### config.mk
export PLATFORM = ihp-sg13g2
export DESIGN_NAME = mac_feeder
export DESIGN_NICKNAME = d
export VERILOG_FILES = /design/src/rtl/mac_feeder_pkg.sv /design/src/rtl/mac_feeder.sv
export SDC_FILE = /design/constraint.sdc
export NUM_CORES = 1
export LEC_CHECK = 0
export ABC_CLOCK_PERIOD_IN_PS = 1100
export BUFFER_PORTS_ARGS = -buffer_cell sg13g2_buf_2
export CAP_MARGIN = 20
export CORE_ASPECT_RATIO = 1.4
export CORE_MARGIN = 24
export CORE_UTILIZATION = 51
export DETAILED_ROUTE_END_ITERATION = 16
export GPL_TIMING_DRIVEN = 0
export PLACE_DENSITY = 0.81
export REMOVE_ABC_BUFFERS = 1
export SYNTH_ARGS = -nofsm -noshare
export SYNTH_HDL_FRONTEND = slang
export SYNTH_SLANG_ARGS = --single-unit
export TNS_END_PERCENT = 10
### constraint.sdc
create_clock -name clk -period 1.1 [get_ports clk]
set_input_delay 0.22 -clock clk [delete_from_list [all_inputs] [get_ports clk]]
set_output_delay 0.22 -clock clk [all_outputs]
set_load 0.01 [all_outputs]
### src/rtl/mac_feeder_pkg.sv
// Shared types and defaults for the MAC operand feeder.
package mac_feeder_pkg;

    localparam int DEF_DATA_WIDTH = 8;
    localparam int DEF_LEN        = 8;
    localparam int DEF_MAC_LAT    = 1;

    typedef enum logic [2:0] {
        IDLE,
        CLR,
        STREAM,
        DRAIN,
        RESULT
    } state_t;

    // Wide enough for LEN products of full-scale operands at default sizes.
    function automatic int acc_width(input int data_width);
        return 3 * data_width;
    endfunction

endpackage

### src/rtl/mac_feeder.sv
// Splits an operand-pair stream into dot-product segments and drives a MAC.
// Optional MAC_FEEDER_PERF_EN adds a 32-bit busy-cycle counter output.
module mac_feeder
    import mac_feeder_pkg::*;
#(
    parameter int DATA_WIDTH = DEF_DATA_WIDTH,
    parameter int LEN        = DEF_LEN,
    parameter int ACC_WIDTH  = acc_width(DATA_WIDTH),
    parameter int MAC_LAT    = DEF_MAC_LAT
) (
    input  logic                      clk,
    input  logic                      rst,
    input  logic                      in_valid,
    output logic                      in_ready,
    input  logic [DATA_WIDTH-1:0]     in_a,
    input  logic [DATA_WIDTH-1:0]     in_b,
    input  logic                      in_last,
    output logic                      mac_en,
    output logic                      mac_clr,
    output logic [DATA_WIDTH-1:0]     mac_a,
    output logic [DATA_WIDTH-1:0]     mac_b,
    input  logic [ACC_WIDTH-1:0]      mac_cout,
    output logic                      out_valid,
    input  logic                      out_ready,
    output logic [ACC_WIDTH-1:0]      out_data,
    output logic [$clog2(LEN+1)-1:0]  out_count
`ifdef MAC_FEEDER_PERF_EN
    ,
    output logic [31:0]               busy_cycles
`endif
);

    localparam int CW  = $clog2(LEN + 1);
    localparam int DCW = (MAC_LAT > 0) ? $clog2(MAC_LAT + 1) : 1;

    state_t         state;
    state_t         state_n;
    logic [CW-1:0]  cnt;
    logic [DCW-1:0] drain;
    logic           hs;
    logic           drain_last;

    assign hs         = in_valid & in_ready;
    assign drain_last = (drain == DCW'(MAC_LAT));

    always_ff @(posedge clk) begin
        if (rst) begin
            state <= IDLE;
        end else begin
            state <= state_n;
        end
    end

    always_comb begin
        state_n   = state;
        in_ready  = 1'b0;
        mac_clr   = 1'b0;
        out_valid = 1'b0;
        unique case (state)
            IDLE: begin
                if (in_valid) state_n = CLR;
            end
            CLR: begin
                mac_clr = 1'b1;
                state_n = STREAM;
            end
            STREAM: begin
                in_ready = 1'b1;
                // Segment ends on in_last or on reaching LEN pairs.
                if (in_valid && (in_last || cnt == CW'(LEN - 1)))
                    state_n = DRAIN;
            end
            DRAIN: begin
                if (drain_last) state_n = RESULT;
            end
            RESULT: begin
                out_valid = 1'b1;
                if (out_ready) state_n = IDLE;
            end
            default: state_n = IDLE;
        endcase
    end

    always_ff @(posedge clk) begin
        if (rst) begin
            mac_en    <= 1'b0;
            mac_a     <= '0;
            mac_b     <= '0;
            cnt       <= '0;
            drain     <= '0;
            out_data  <= '0;
            out_count <= '0;
        end else begin
            mac_en <= hs;
            if (hs) begin
                mac_a <= in_a;
                mac_b <= in_b;
                cnt   <= cnt + 1'b1;
            end
            if (state == CLR) cnt <= '0;
            if (state == DRAIN) begin
                drain <= drain + 1'b1;
            end else begin
                drain <= '0;
            end
            // Accumulator has settled by the final drain cycle.
            if (state == DRAIN && drain_last) begin
                out_data  <= mac_cout;
                out_count <= cnt;
            end
        end
    end

`ifdef MAC_FEEDER_PERF_EN
    always_ff @(posedge clk) begin
        if (rst) begin
            busy_cycles <= '0;
        end else if (state != IDLE) begin
            busy_cycles <= busy_cycles + 32'd1;
        end
    end
`endif

endmodule

==> flow_summary.toml, run 1 <==
[clocking]
ctsHtreeMaxLevel = 3
cts-root-buf = "buf_4"
numCtsBuffers = 9
cts_max_path_buffers = 2
clk_pin_slew_worst_paths_ns = 0.05
hold_buffers = 0
clkSinkCount = 53
clock_latency_ns = 0.23
cts_tree = "built"

[layout]
final_util_pct = 71.0
fin_area_um2 = 6200
diodes = 0
synthToLayoutAreaGrowth_pct = 35.4
fin_nets = 488
drive_gt1_share_pct = 30.0
stdcell_count = 444

[floorplan]
dieArea_um2 = 20500
initial_utilization_pct = 52.5
ioPinCount = 93
core.rowCount = 29
core-area_um2 = 8730
die_height_um = 160
tap_cells = 0
die_w_um = 128

[logic_synthesis]
ys_top_cells_by_area = "dfrbpq_1, a21oi_1, nand3_1, o21ai_1, buf_4"
netlist_area_um2 = 4580
synth_top_area_share_pct = 56.7
yosys-top-cells-count = "dfrbpq_1, a21oi_1, nand3_1, o21ai_1, buf_2"
synth_cells = 261
synth_flop_cell = "dfrbpq_1"
yosys_warnings = 1
ys_ff_latch = 53
synth_seq_area_share_pct = 56.7
synth_cell_types = 26
postSynthAreaPerCell_um2 = 17.6
yosys.cell_count.top_type = "dfrbpq_1"
yosysTopAreaCell = "dfrbpq_1"

[timing]
hold_viol = 0
maxSlewViolCount = 0
setup_violations = 0
setup_slack_ns = 0.0214
rsz0062_at_grt = "true"
final.setup_skew_ns = 0.00498
slew_headroom_pct = 92.8
worst_pin_slew_ns = 0.181
finalCritPeriodShare_pct = 98.1
max_freq_ghz = 0.927
drv_fanout = 0
period_needed_ns = 1.08
fin_setup_tns_ns = 0

[worst_setup_path]
worstSetupEndpoint = "out_data[23]"
slowest_delay_ns = 0.21
regToRegStartpoint = "state[2]"
crit_path_cell_trace = "nand2b_2, buf_1, buf_1, buf_1, buf_1, buf_2, o21ai_1, a21oi_1"
crit_top_cell = "buf_1"
rrSetupSlack_ns = 0.02
ff2ff_path_depth = 8
start_kind = "register"
end_kind = "register"
r2r-end = "out_data[23]"
critPathLaunch = "state[2]"
path_class = "reg -> reg"
critPathSlowestCell = "dfrbpq_2"
cp.arrival_ns = 1.19
worst_ep_required_time_ns = 1.21
path_max_fanout = 6

[min_path]
hp-class = "in -> reg"

[place]
portBuffers = 92
routabilityCongestion = 0.529
place_hpwl_um = 8940
placed_cell_area_um2 = 5810
place_ws_ns = -0.213
place_inst = 421

[drt]
detail_route.wl_per_cell_um = 25.6
drt_iter0_markers = 180
drcViolationCount = 0
routed_wl_um = 11400
ant_nets = 0
vias = 2424
vias_per_cell = 5.46
drtPass1Iterations = 4

[outcome]
status = "finished, final reports clean"

[pwr]
ir_drop_mv = 4.45
power_leakage_nw = 188
power-per-cell-area_nw_per_um2 = 592

[global_routing]
antenna_found_initial = 0
grt_max_degree = 9
grt-ovfl-total = 0
grt_pass1_vias = 2550
grtUsageTotal_pct = 7.63
grt_pass1_wl_um = 17100

[flow_run]
max_cap_viol_count = 0
-- final cells by class --
| cell class | instances | area, um^2 |
|---|---|---|
| timing repair buffer | 147 | 1380 |
| fill | 446 | 2530 |
| inverter | 2 | 10.9 |
| tie | 53 | 385 |
| sequential | 53 | 2600 |
| clock inverter | 3 | 16.3 |
| clock buffer | 9 | 131 |
| multi-input combinational | 177 | 1680 |
-- kinds of logic (layout without fill, tap and decap cells) --
family,Yosys count,count (layout),synth area share [%]
simple gates,75,75,15.2
flops,53,53,56.7
compound gates,99,99,19.8
other cells,1,53,0.158
mux,3,3,1.19
buf+inv,30,161,6.93
-- placed cells by master, fill, tap and decap left out, types with 4 or more instances in the layout --
cell type,netlist,final
o21ai_1,46,46
nand3_1,46,46
buf_2,11,103
a21oi_1,51,51
buf_4,7,14
dfrbpq_1,53,50
buf_1,8,35
nor2_2,1,4
tiehi,1,53
inv_1,2,5
-- power by group --
part           internal (W)  switching [W]  total [W]
combinational      0.000133       0.000173   0.000306
clock              0.000310       0.000408   0.000719
sequential          0.00263      0.0000143    0.00265
-- critical path: cells and delay by family, from the launching register on --
kind	cells	cell delay (ns)
buffers and inverters	5	0.45
DFF	1	0.21
AOI/OAI and AO/OA	2	0.19
and+or+nand+nor	1	0.12
-- state kept, by name, indices dropped and copies added (netlist names) --
register	cells
out_data	24
drain	1
out_count	4
mac_b	8
mac_a	8
mac_en	1
cnt	4
state	3
-- per-stage QoR --
step	hold WS (ns)	total power, W
floorplan	0.262	0.00278
global placement	0.272	0.00290
detailed placement	0.275	0.00294
CTS	0.146	0.00366
global route	0.132	0.00380
finish	0.156	0.00367
-- layer usage --
metal / up-vias / GRT usage (%) / wire, um
Metal1: 1281 / - / -
Metal2: 1101 / 18.7 / 5630
Metal3: 42 / 12.2 / 5330
Metal4: 0 / 0.178 / 420
Metal5: - / 0 / 0
-- timing repair --
item	4_1_cts	5_1_grt
gates resized for setup	20	20
endpoints found under the setup margin	18	36
pin swaps	1	2
setup buffers	8	6
-- worst min path at each step --
stage,start,end,slack [ns],cells after the start
CTS,in_b[6],mac_b[6],0.15,3
detailed placement,drain,drain,0.28,1
global placement,drain,drain,0.27,1
finish,in_b[7],mac_b[7],0.16,3
global route,mac_cout[12],out_data[12],0.13,3
floorplan,drain,drain,0.26,1
Note: power is estimated with default switching activity, not from simulation.
==> run 2, diff against run 1 <==
--- a/config.mk
+++ b/config.mk
@@ -5,15 +5,15 @@
 export SDC_FILE = /design/constraint.sdc
 export NUM_CORES = 1
 export LEC_CHECK = 0
-export ABC_CLOCK_PERIOD_IN_PS = 1100
+export ABC_CLOCK_PERIOD_IN_PS = 1300
 export BUFFER_PORTS_ARGS = -buffer_cell sg13g2_buf_2
 export CAP_MARGIN = 20
 export CORE_ASPECT_RATIO = 1.4
 export CORE_MARGIN = 24
-export CORE_UTILIZATION = 51
+export CORE_UTILIZATION = 55
 export DETAILED_ROUTE_END_ITERATION = 16
 export GPL_TIMING_DRIVEN = 0
-export PLACE_DENSITY = 0.81
+export PLACE_DENSITY = 0.87
 export REMOVE_ABC_BUFFERS = 1
 export SYNTH_ARGS = -nofsm -noshare
 export SYNTH_HDL_FRONTEND = slang
==> constraint.sdc (replaced) <==
create_clock -name clk -period 1.3 [get_ports clk]
set_input_delay 0.065 -clock clk [delete_from_list [all_inputs] [get_ports clk]]
set_output_delay 0.065 -clock clk [all_outputs]
set_load 0.01 [all_outputs]
==> run 2 against run 1 <==
Worst hold slack got worse by 0.14 ns. Sequential cell count is the same. Utilization up 9.5 points. Clock-buffer cell count unchanged. First-iteration DRC count rose by 27%. Sequential share of layout area shrank 0.82 points. Clock power is 17% lower. Combinational power decreased by 11%. Critical path depth shrank 3. Sequential power down 15%. Total power decreased by 15%. Critical path type is now reg -> out. Largest cell class unchanged. Largest power group unchanged.
==> flow_summary.toml, run 2 (synthesis results as in run 1) <==
[outcome]
status = "finished, final reports clean"

[worst_setup_path]
end_kind = "primary output"
crit_top_cell = "buf_2"
rrSetupSlack_ns = 0.10
path_buf_inv = 3
start_kind = "register"
path_delay_family = "buffers and inverters"
slowest_delay_ns = 0.27
path_class = "reg -> out"
critPathSlowestCell = "dfrbpq_1"
path_max_fanout = 8
crit_path_cell_trace = "or2_1, buf_1, buf_2, nor2_1, buf_2"
cp.arrival_ns = 1.14
worst_ep_required_time_ns = 1.24

[clocking]
clock_latency_ns = 0.23
clk_pin_slew_worst_paths_ns = 0.05
clkSinkCount = 53
cts_max_path_buffers = 2
cts_tree = "built"
post-cts-setup-buffers = 0
cts-root-buf = "buf_4"
numCtsBuffers = 9
ctsHtreeMaxLevel = 3

[timing]
final.setup_skew_ns = 0.00516
setup_slack_ns = 0.0910
maxSlewViolCount = 0
rsz0062_at_grt = "true"
period_needed_ns = 1.21
finalCritPeriodShare_pct = 93.0
drv_fanout = 0
setup_violations = 0
worst_pin_slew_ns = 0.201
hold_viol = 0
max_freq_ghz = 0.827
slew_headroom_pct = 92.0

[global_routing]
antenna_found_initial = 0
grt_pass1_vias = 2596
grtUsageTotal_pct = 8.78
grt-ovfl-total = 0
grt_max_degree = 9
grt_pass1_wl_um = 18800

[drt]
drcViolationCount = 0
detail_route.wl_per_cell_um = 27.7
routed_wl_um = 12500
wl_metal4_um = 494
vias = 2593
drtPass1Iterations = 4
vias_per_cell = 5.74
ant_nets = 0
wl_metal2_um = 6590
drt_iter0_markers = 229
wl_metal3_um = 5450

[floorplan]
die_height_um = 156
core-area_um2 = 7840
tap_cells = 0
dieArea_um2 = 19500
ioPinCount = 93
core.rowCount = 27
initial_utilization_pct = 58.4
die_w_um = 125

[pwr]
ir_drop_mv = 7.15
power-per-cell-area_nw_per_um2 = 492
power_leakage_nw = 134
finalPower_w = 0.00311

[layout]
regMostFlops = "out_data"
mostFrequentLayoutCells = "buf_2, dfrbpq_1, tiehi"
diodes = 0
fin_nets = 496
top_regs = "out_data x24, mac_a x8, mac_b x8"
largest_reg_flops = 24
fillers = 330
drive_gt1_share_pct = 24.3
synthToLayoutAreaGrowth_pct = 37.8
layout.cells.most_common = "buf_2"

[place]
routabilityCongestion = 0.551
place_ws_ns = 0.0723
place_hpwl_um = 8970
portBuffers = 92

[flow_run]
max_cap_viol_count = 0

[min_path]
hp-class = "in -> reg"
## run 2: cell count changes in the layout (fill, tap and decap cells not counted), moves of 3 or more
cell	previous run	this run
buf_2	103	97
buf_4	14	9
buf_8	3	0
dfrbpq_1	50	53
dfrbpq_2	3	0
dlygate4sd3_1	0	23
nor2_1	0	3
nor2_2	4	1
## run 2: where the power goes
part	total [W]	switching (W)	internal, W
clock	0.000597	0.000335	0.000262
sequential	0.00224	0.0000123	0.00223
combinational	0.000272	0.000151	0.000120
## run 2: path summary, 6_finish.rpt
path / from / endpoint / depth (start not counted)
worst max-delay path: state[2] / in_ready / 5
worst min-delay path: in_b[2] / mac_b[2] / 3
worst max register to register: state[1] / cnt[2] / 5
worst min register to register: drain / drain / 1
## run 2: layout make-up
class                      instances  area, um^2  area share (%)
timing repair buffer             155        1510            23.9
sequential                        53        2600            41.1
clock inverter                     3        16.3           0.259
multi-input combinational        177        1660            26.4
clock buffer                       9         131            2.07
inverter                           2        10.9           0.172
tie                               53         385            6.09
## run 2: what timing repair did
item                       in CTS  in global routing
hold endpoints to repair       17                  6
gates resized for setup         1                  5
setup endpoints to repair       1                 19
hold buffers                   17                  6
## run 2: layer usage
layer / track usage, % / vias to the layer above / part of all wire, %
Metal1: - / 1304 / -
Metal4: 0.265 / 0 / 3.9
Metal5: 0 / - / 0
Metal2: 23.7 / 1206 / 53
Metal3: 12.6 / 83 / 43
## run 2: through the flow
stage	TNS, ns	instances	hold WS, ns	instance area (um^2)	utilization [%]
2_1_floorplan	-1.73	285	0.118	4650	-
3_3_place_gp	-17.34	377	0.239	5490	70.0
3_5_place_dp	0	417	0.245	5780	73.7
4_1_cts	0	446	0.000298	6200	79.1
5_1_grt	-0.00526	452	-0.00192	6310	80.5
6_report	0	452	0.0150	6310	80.5
## run 2: worst register-to-register path, stage delays in order (launching register included)
cell and delay [ns]:
dfrbpq_1 0.27, and2_1 0.14, buf_1 0.12, buf_1 0.21, nand4_1 0.19, mux2_1 0.17
==> run 3, diff against run 2 <==
--- a/config.mk
+++ b/config.mk
@@ -11,9 +11,10 @@
 export CORE_ASPECT_RATIO = 1.4
 export CORE_MARGIN = 24
 export CORE_UTILIZATION = 55
+export CTS_CLUSTER_DIAMETER = 40
 export DETAILED_ROUTE_END_ITERATION = 16
 export GPL_TIMING_DRIVEN = 0
-export PLACE_DENSITY = 0.87
+export PLACE_DENSITY = 0.95
 export REMOVE_ABC_BUFFERS = 1
 export SYNTH_ARGS = -nofsm -noshare
 export SYNTH_HDL_FRONTEND = slang
==> run 3 against run 2 <==
Utilization decreased by 1.3 points. Clock skew increased by 0.0057 ns. Die area unchanged. Worst hold slack got worse by 0.00054 ns. Critical path depth unchanged. Final cell count decreased by 1.3%. Critical path type is now reg -> reg. Critical endpoint is now out_data[7]. Largest power group unchanged.
==> flow_summary.toml, run 3 (synthesis results as in run 1) <==
[drt]
top_layer = "Metal5"
wl_metal4_um = 993
vias_per_cell = 5.98
detail_route.wl_per_cell_um = 29.2
vias = 2668
wl_metal2_um = 6480
wl_metal3_um = 5520
drcViolationCount = 0
drtPass1Iterations = 5
routed_wl_um = 13000
drt_iter0_markers = 220
ant_nets = 0

[layout]
largest_reg_flops = 24
fin_nets = 490
layout.cells.most_common = "buf_2"
stdcell_count = 446
fillers = 301
diodes = 0
synthToLayoutAreaGrowth_pct = 35.5
final_util_pct = 79.2
drive_gt1_share_pct = 24.0
mostFrequentLayoutCells = "buf_2, dfrbpq_1, tiehi"
regMostFlops = "out_data"
top_regs = "out_data x24, mac_a x8, mac_b x8"

[worst_setup_path]
path_delay_family = "buffers and inverters"
start_kind = "register"
regToRegStartpoint = "state[1]"
worst_ep_required_time_ns = 1.39
ff2ff_path_depth = 5
path_max_fanout = 8
slowest_delay_ns = 0.27
cp.arrival_ns = 1.30
critPathSlowestCell = "dfrbpq_1"
path_class = "reg -> reg"
end_kind = "register"
path_buf_inv = 2
r2r-end = "out_data[7]"
crit_top_cell = "buf_1"
crit_path_cell_trace = "and2_1, buf_1, buf_1, nand3_1, a21oi_1"
rrSetupSlack_ns = 0.1

[min_path]
hold_depth = 3
hold_start = "mac_cout[20]"
hold_end = "out_data[20]"
hp-class = "in -> reg"

[timing]
fin_setup_tns_ns = 0
max_freq_ghz = 0.830
final.setup_skew_ns = 0.0109
finalCritPeriodShare_pct = 92.7
drv_fanout = 0
hold_viol = 0
setup_violations = 0
slew_headroom_pct = 91.2
maxSlewViolCount = 0
setup_slack_ns = 0.0955
fin_hold_ws_ns = 0.0145
worst_pin_slew_ns = 0.220
period_needed_ns = 1.20

[pwr]
p_int_w = 0.00260
power-per-cell-area_nw_per_um2 = 501
p_switching_w = 0.000514
p_seq_share_pct = 71.9
comb_power_share_pct = 8.4
p_clk_share_pct = 19.7
power_leakage_nw = 146
sw_frac_of_total_pct = 16.5
ir_drop_mv = 5.47

[outcome]
status = "finished, final reports clean"

[floorplan]
initial_utilization_pct = 58.4
die_height_um = 156
die_w_um = 125
core.rowCount = 27
core-area_um2 = 7840
ioPinCount = 93
dieArea_um2 = 19500
tap_cells = 0

[place]
place_ws_ns = 0.136
portBuffers = 92
place_inst = 417
place_hpwl_um = 9260
routabilityCongestion = 0.561

[clocking]
clk_pin_slew_worst_paths_ns = 0.05
cts_tree = "built"
ctsHtreeMaxLevel = 3
clock_latency_ns = 0.23
numCtsBuffers = 9
post-cts-setup-buffers = 0
clkSinkCount = 53
cts-root-buf = "buf_4"
cts_max_path_buffers = 2

[global_routing]
antenna_found_initial = 0
grtUsageTotal_pct = 8.45
grt-ovfl-total = 0
grt_pass1_vias = 2497
grt_pass1_wl_um = 17900
grt_max_degree = 9

[flow_run]
max_cap_viol_count = 0
-- run 3: cell count changes in the layout (fill, tap and decap cells not counted) --
cell	previous run	this run
buf_1	35	37
buf_2	97	95
nor2b_2	1	0
dlygate4sd3_1	23	17
nor2b_1	1	2
-- run 3: area by class of cell --
cell class | instances | area [um^2] | share of cell area, %
clock buffers | 9 | 131 | 2.10
clock inverters | 3 | 16.3 | 0.263
inverters | 2 | 10.9 | 0.175
multi-input cells | 177 | 1660 | 26.7
flip-flops and latches | 53 | 2600 | 41.8
tie cells | 53 | 385 | 6.20
repair buffers | 149 | 1410 | 22.7
-- run 3: worst max-delay path by stage --
stage,start,endpoint,slack [ns],cells after the start
2_1_floorplan,state[0],cnt[1],-0.10,3
3_3_place_gp,state[0],cnt[1],-0.51,3
3_5_place_dp,state[0],out_data[19],0.14,5
4_1_cts,state[2],mac_clr,0.04,5
5_1_grt,state[1],out_data[7],-0.04,5
6_report,state[1],out_data[7],0.1,5
-- run 3: metal layers --
metal,GRT usage (%),vias to the layer above
Metal1,-,1287
Metal2,22.2,1223
Metal3,12.8,154
Metal4,0,4
Metal5,0,-
-- run 3: power groups by stage --
| stage | logic [W] | registers [W] | clock network [W] |
|---|---|---|---|
| 6_report | 0.000263 | 0.00224 | 0.000611 |
| 5_1_grt | 0.000287 | 0.00223 | 0.000677 |
| 2_1_floorplan | 0.0000827 | 0.00227 | 0 |
| 3_3_place_gp | 0.000181 | 0.00227 | 0 |
| 4_1_cts | 0.000228 | 0.00224 | 0.000622 |
| 3_5_place_dp | 0.000216 | 0.00227 | 0 |
-- run 3: what timing repair did --
action | 4_1_cts | 5_1_grt
setup endpoints to repair | 0 | 4
resized for setup | 0 | 3
endpoints found under the hold margin | 6 | 11
hold buffers | 6 | 11
-- run 3: worst register-to-register path: cells and delay by family, from the launching register on --
kind                   cells  stage delay, ns
and+or+nand+nor            2            0.31
DFF                        1            0.27
AOI/OAI and AO/OA          1            0.09
buffers and inverters      2            0.40
-- run 3: stage by stage --
stage / total power (W) / cell area, um^2
3_5_place_dp: 0.00248 / 5780
4_1_cts: 0.00309 / 6020
3_3_place_gp: 0.00245 / 5490
2_1_floorplan: 0.00235 / 4650
6_report: 0.00311 / 6210
5_1_grt: 0.00320 / 6210
